$ cat src/rtl/fetch_stage.sv
// Instruction-fetch stage and IF/ID pipeline register for the 5-stage MIPS core.
// Runs a req/ack fetch handshake with a variable-latency imem. A skid buffer
// parks a word that arrives while D is stalled. Memory wait states reach decode
// as bubbles, so this stage never stalls the rest of the pipeline.
module fetch_stage #(
  parameter logic [31:0] RESET_PC = 32'h0000_0000
) (
  input  logic        clk,
  input  logic        rst,
  input  logic        stallD,
  input  logic        flushD,
  input  logic        pcsrcD,
  input  logic [31:0] pcbranchD,
  input  logic        jumpD,
  output logic        imem_req,
  output logic [31:0] imem_addr,
  input  logic        imem_ack,
  input  logic [31:0] imem_rdata,
  output logic [31:0] instrD,
  output logic [31:0] pcplus4D,
  output logic        validD,
  output logic [5:0]  opD,
  output logic [5:0]  functD
);

  typedef enum logic [1:0] {
    S_FETCH = 2'd0,
    S_HOLD  = 2'd1,
    S_DROP  = 2'd2
  } state_t;

  state_t      r_state;
  state_t      w_state_n;

  logic [31:0] r_pc;
  logic [31:0] r_instr;
  logic [31:0] r_pc4;
  logic        r_valid;
  logic [31:0] r_skid;
  logic [31:0] r_redir;

  logic [31:0] w_pc_n;
  logic [31:0] w_instr_n;
  logic [31:0] w_pc4_n;
  logic        w_valid_n;
  logic [31:0] w_skid_n;
  logic [31:0] w_redir_n;

  logic        w_advance;
  logic        w_redirect;
  logic [31:0] w_target;
  logic [31:0] w_pc_plus4;

  assign w_advance  = !stallD;
  assign w_redirect = w_advance & r_valid & (jumpD | pcsrcD);
  assign w_target   = jumpD ? {r_pc4[31:28], r_instr[25:0], 2'b00} : pcbranchD;
  assign w_pc_plus4 = r_pc + 32'd4;

  // State register
  always_ff @(posedge clk or negedge rst) begin
    if (!rst) r_state <= S_FETCH;
    else      r_state <= w_state_n;
  end

  // Next-state logic
  always_comb begin
    w_state_n = r_state;
    case (r_state)
      S_FETCH: begin
        if (imem_ack) begin
          if (!w_advance) w_state_n = S_HOLD;
        end else if (w_redirect) begin
          w_state_n = S_DROP;
        end
      end
      S_DROP:  if (imem_ack)  w_state_n = S_FETCH;
      S_HOLD:  if (w_advance) w_state_n = S_FETCH;
      default: w_state_n = S_FETCH;
    endcase
  end

  // FSM outputs: request stays up while a response is owed to us
  always_comb begin
    imem_req = 1'b0;
    if ((r_state == S_FETCH) || (r_state == S_DROP)) imem_req = 1'b1;
  end

  // Datapath next values: PC, IF/ID register, skid buffer, pending redirect
  always_comb begin
    w_pc_n    = r_pc;
    w_instr_n = r_instr;
    w_pc4_n   = r_pc4;
    w_valid_n = r_valid;
    w_skid_n  = r_skid;
    w_redir_n = r_redir;
    case (r_state)
      S_FETCH: begin
        if (imem_ack) begin
          if (w_advance) begin
            if (w_redirect) begin
              w_instr_n = 32'h0;
              w_valid_n = 1'b0;
              w_pc_n    = w_target;
            end else if (flushD) begin
              w_instr_n = 32'h0;
              w_valid_n = 1'b0;
              w_pc_n    = w_pc_plus4;
            end else begin
              w_instr_n = imem_rdata;
              w_pc4_n   = w_pc_plus4;
              w_valid_n = 1'b1;
              w_pc_n    = w_pc_plus4;
            end
          end else begin
            w_skid_n = imem_rdata;
          end
        end else begin
          if (w_advance) begin
            w_instr_n = 32'h0;
            w_valid_n = 1'b0;
          end
          // Address must stay stable until the ack, so park the target
          if (w_redirect) w_redir_n = w_target;
        end
      end
      S_DROP: begin
        if (w_advance) begin
          w_instr_n = 32'h0;
          w_valid_n = 1'b0;
        end
        if (imem_ack) w_pc_n = r_redir;
      end
      S_HOLD: begin
        if (w_advance) begin
          if (w_redirect) begin
            w_instr_n = 32'h0;
            w_valid_n = 1'b0;
            w_pc_n    = w_target;
          end else if (flushD) begin
            w_instr_n = 32'h0;
            w_valid_n = 1'b0;
            w_pc_n    = w_pc_plus4;
          end else begin
            w_instr_n = r_skid;
            w_pc4_n   = w_pc_plus4;
            w_valid_n = 1'b1;
            w_pc_n    = w_pc_plus4;
          end
        end
      end
      default: ;
    endcase
  end

  // Datapath registers
  always_ff @(posedge clk or negedge rst) begin
    if (!rst) begin
      r_pc    <= RESET_PC;
      r_instr <= 32'h0;
      r_pc4   <= 32'h0;
      r_valid <= 1'b0;
      r_skid  <= 32'h0;
      r_redir <= 32'h0;
    end else begin
      r_pc    <= w_pc_n;
      r_instr <= w_instr_n;
      r_pc4   <= w_pc4_n;
      r_valid <= w_valid_n;
      r_skid  <= w_skid_n;
      r_redir <= w_redir_n;
    end
  end

  assign imem_addr = r_pc;
  assign instrD    = r_instr;
  assign pcplus4D  = r_pc4;
  assign validD    = r_valid;
  assign opD       = r_instr[31:26];
  assign functD    = r_instr[5:0];

endmodule
$ cat config.mk
export PLATFORM = asap7
export DESIGN_NAME = fetch_stage
export DESIGN_NICKNAME = d
export VERILOG_FILES = /design/src/rtl/fetch_stage.sv
export SDC_FILE = /design/constraint.sdc
export NUM_CORES = 1
export LEC_CHECK = 0
export ABC_CLOCK_PERIOD_IN_PS = 649
export BUFFER_PORTS_ARGS = -buffer_cell BUFx2_ASAP7_75t_R
export CAP_MARGIN = 15
export CORE_MARGIN = 0.5
export CORE_UTILIZATION = 55
export CORNER = BC
export DETAILED_ROUTE_END_ITERATION = 8
export GPL_ROUTABILITY_DRIVEN = 0
export GPL_TIMING_DRIVEN = 0
export PLACE_DENSITY = 0.79
export SLEW_MARGIN = 40
export SYNTH_ARGS = -nofsm -noshare
export SYNTH_HDL_FRONTEND = slang
export SYNTH_SLANG_ARGS = --single-unit
$ cat constraint.sdc
# times in ps, capacitances in fF
create_clock -name clk -period 649 [get_ports clk]
set_input_delay 97.35 -clock clk [delete_from_list [all_inputs] [get_ports clk]]
set_output_delay 97.35 -clock clk [all_outputs]
set_load 5 [all_outputs]
---- Yosys cells after proc, flatten, opt, wreduce, memory -nomap -nowiden ----
Cells that the tools add are included.
cells by class
  add/sub/neg operators ................... 1
  equality and inequality tests ........... 8
  muxes and demuxes ....................... 33
  bitwise logic cells ..................... 4
  reduce and logical (&&, ||, !) cells .... 11
operator list
  cell                                                              number
  32-bit two-way mux                                                17
  32-bit one-hot mux with 3 select lines                            2
  32-bit one-hot mux with 2 select lines                            1
  32-bit by 3-bit adder with 32-bit output (second input constant)  1
  3-bit AND reduction                                               4
  2-bit two-way mux                                                 5
  3-bit != test (second input constant)                             3
  1-bit two-way mux                                                 6
  2-bit != test (second input constant)                             3
  2-bit one-hot mux with 3 select lines                             1
  4-bit AND reduction                                               1
  1-bit one-hot mux with 3 select lines                             1
  3-bit nonzero test                                                1
  1-bit AND                                                         2
  2-bit by 1-bit == test with 1-bit output (second input constant)  1
  2-bit == test (second input constant)                             1
  2-bit zero test                                                   1
  2-bit AND reduction                                               1
  2-bit nonzero test                                                1
  1-bit zero test                                                   1
  1-bit logical OR                                                  1
  1-bit inverter                                                    1
  1-bit OR                                                          1
storage, ports and cells
  flip-flop bits (word level) ............. 163
  bits of input ports ..................... 71
  output and inout port bits .............. 110
  word-level logic and storage cells ...... 64

---- Longest topological paths before layout ----
  depth after elaboration ................. 7
  mapped depth ............................ 8
  gate-level depth less buffers ........... 5

---- Least setup slack after synthesis ----
No wires, ideal clock.
  path type ............................... input -> register
  from .................................... in stallD
  to ...................................... reg r_redir[23]
  setup time .............................. 14.7 ps
  data arrival time ....................... 264.0 ps
  data required time ...................... 634.3 ps
  slack ................................... 370.3 ps
  stages on the path ...................... 8
  buffers on the path ..................... 4
  cells stage by stage .................... BUFx2 OR3x1 BUFx2 OR4x1 BUFx2 BUFx2 NAND2x1 OA21x2
on the way
  cells in the longest elaborated chain, start to end .. 4
RTL lines
  what                                  RTL line  text
  start: declaration                    10        input logic stallD,
  1-bit zero test                       54        assign w_advance = !stallD;
  1-bit AND (2 in a row)                55        assign w_redirect = w_advance & r_valid & (jumpD | pcsrcD);
  3-bit AND reduction (no source line)  -
  end signal: assignment                170       r_redir <= w_redir_n;
  end: declaration                      40        logic [31:0] r_redir;
No other way between the ends.
A chain may end at the register's enable or synchronous reset.

---- Final worst setup path ----
  from .................................... reg r_pc[2], in the netlist imem_addr[2]
  to ...................................... out imem_addr[2]
RTL lines
  what                      RTL line  text
  start: declaration        35        logic [31:0] r_pc;
  start signal: assignment  165       r_pc <= w_pc_n;
  end: declaration          16        output logic [31:0] imem_addr,
No word-level cell between the ends.

==> flow_summary.ini <==
[global_route]
grt_max_degree = 62
grt.overflow.total = 0
grt_pass1_wl_um = 4820
grt_pass1_vias = 9331
grt_usage_pct = 13.5

[timing]
finalSetupTns_ps = 0
finalSetupViolCount = 0
whs_ps = 30.1
final_hold_viol_count = 0
rsz0062_at_grt = false
max_freq_mhz = 3680
period_share_pct = 41.9
clock_skew_ps = 5.50
slew_viol_final = 0
slew_headroom_pct = 55.8
period_needed_ps = 272
tightest_slew_ps = 142

[detailed_routing]
routedWlPerCell_um = 2.14
wirelength_um = 3130
drc = 0
antenna_left = 0
drtIter0Drc = 232
drtPass1Iterations = 4
via_per_inst = 7.12
vias = 10400

[clocking]
clk_pin_slew_worst_paths_ps = 16
numCtsBuffers = 17
numClockSinks = 163
cts_tree = done
insertion_delay_ps = 66
clockRootBuffer = BUFx4
cts_resized = 0
htree_levels = 4
post_cts_hold_buffer_count = 0
postCtsSetupRepairBufs = 0
cts_max_path_buffers = 2

[setup_path]
r2r_start = r_state[1]$_DFFE_PN0P_
critPathLaunch = imem_addr[2]$_DFFE_PN0P_
crit_path_max_fanout = 5
worst_setup_path_start_kind = flop
cp.arrival_ps = 175
path_class = reg -> out
worst_setup_path_end_kind = output port
cp.required_ps = 552

[yosys]
ys_ff_latch = 163
netlist.area_leader.share_pct = 44.9
netlist_area_um2 = 138
syn_avg_cell_area_um2 = 0.141
ys_warn_count = 1
synth_area_leaders = DFFASRHQNx1 (45%), AO21x1 (6.2%), OA21x2 (6.2%)
yosysUniqueCellTypes = 37
syn_inst = 973
synth_top_area_cell = DFFASRHQNx1
ys_seq_area_share_pct = 44.9

[finish]
syn2layout_area_growth_pct = 22.3
nets = 1406
layout_common_cells = BUFx2 (258), DFFASRHQNx1 (163), TIEHIx1 (163)
num_antenna_cells = 0
fillers = 1346
final_common_cell = BUFx2
drive_gt1_share_pct = 38.5

[status]
outcome = finished clean

[pwr]
sw_frac_of_total_pct = 39.8
seqPwrFrac_pct = 36.2
leakage_nw = 83.3
total_power_mw = 1.60
power_density_mw_per_mm2 = 9530
pwr-share-clk_pct = 21.4
irDropWorstVdd_v = 0.00447
p_sw_mw = 0.638
p_comb_share_pct = 42.4
internal-power_mw = 0.966

[placed_design]
portBuffers = 179
dp_hpwl_um = 2440

[floorplan]
die_w_um = 16.8
die-area_um2 = 283
io_pins = 181
start_util_pct = 55.7
die_y_um = 16.8
coreArea_um2 = 247
fp-row-count = 58

[job]
maxCapViolCount = 0

[worst_hold_path]
hp-class = in -> async
[synthesized netlist by cell type]
cell type	n
BUFx3	2
AO22x1	1
AND2x2	76
AO211x2	2
DFFASRHQNx1	163
INVx1	108
AO21x2	1
OAI21x1	18
OA211x2	11
AO21x1	97
NOR3x1	3
OA31x2	8
OAI22x1	35
OR4x2	2
OR2x2	15
NAND2x1	80
NAND3x1	2
OR4x1	13
OR3x2	1
AND3x1	23
AND4x1	3
AOI211x1	12
OA21x2	83
OR3x1	29
AOI22x1	3
XNOR2x2	15
OA22x2	5
AND5x2	1
AO221x1	6
AO31x2	3
AOI21x1	17
AOI221x1	4
NOR2x1	44
BUFx6f	1
OR5x1	5
TIEHIx1	1
BUFx2	80
[metal layers]
metal / wire length [um] / global-route usage [%]
M7: 0 / 0
M6: 0 / 0
M5: 91 / 2.91
M4: 406 / 3.80
M3: 1540 / 27.1
M2: 1100 / 32.5
[cell families after synthesis]
logic type | after synthesis | share of synthesized area, %
other | 1 | 0.0318
XOR/XNOR | 15 | 1.75
buffers and inverters | 191 | 7.90
flip-flops | 163 | 44.9
AND/OR/NAND/NOR | 297 | 19.6
AO/OA/AOI/OAI | 306 | 25.8
[state kept, by name, indices dropped and copies added (netlist names)]
name / cells
r_redir: 32
validD: 1
instrD: 32
pcplus4D: 32
imem_addr: 32
r_skid: 32
r_state: 2
[worst max-delay path, cell delays in order, from the launching register on]
cell and delay, ps:
DFFASRHQNx1 55, INVx1 29, BUFx2 26
[power by group through the flow]
stage          clock, mW  sequential (mW)  combinational (mW)
6_report           0.343            0.581               0.680
3_5_place_dp           0            0.588               0.679
2_1_floorplan          0            0.576               0.542
5_1_grt            0.356            0.587               0.706
3_3_place_gp           0            0.590               0.672
4_1_cts            0.344            0.580               0.681
[path summary, 6_finish.rpt]
kind / to / slack (ps) / cells past startpoint
min: pcplus4D[5]$_DFFE_PN0P_ / 30 / 1
min in group clk: pcplus4D[17]$_DFFE_PN0P_ / 38 / 1
max: imem_addr[2] / 377 / 2
max in group asynchronous: instrD[27]$_DFFE_PN0P_ / 497 / 3
max reg2reg: instrD[18]$_DFFE_PN0P_ / 391 / 7
min reg2reg: pcplus4D[17]$_DFFE_PN0P_ / 38 / 1
[cell type report]
| class | instances | area, um^2 | share of cell area, % |
|---|---|---|---|
| multi-input combinational | 618 | 64.9 | 38.6 |
| sequential | 163 | 61.8 | 36.7 |
| timing repair buffer | 181 | 13.8 | 8.17 |
| tie | 163 | 7.13 | 4.23 |
| buffer | 83 | 6.15 | 3.65 |
| inverter | 108 | 4.72 | 2.81 |
| tap | 116 | 3.38 | 2.01 |
| clock buffer | 17 | 3.37 | 2.00 |
| clock inverter | 15 | 3.12 | 1.85 |
[metrics by stage]
stage,cell area [um^2],worst slack (ps),utilization [%],std cells
after floorplan,145,370,-,1135
after global routing,168,372,68.2,1464
after global placement,161,337,65.3,1430
final,168,377,68.2,1464
after detailed placement,162,345,65.6,1432
after CTS,168,377,68.2,1464
(Power assumes the default switching activity.)
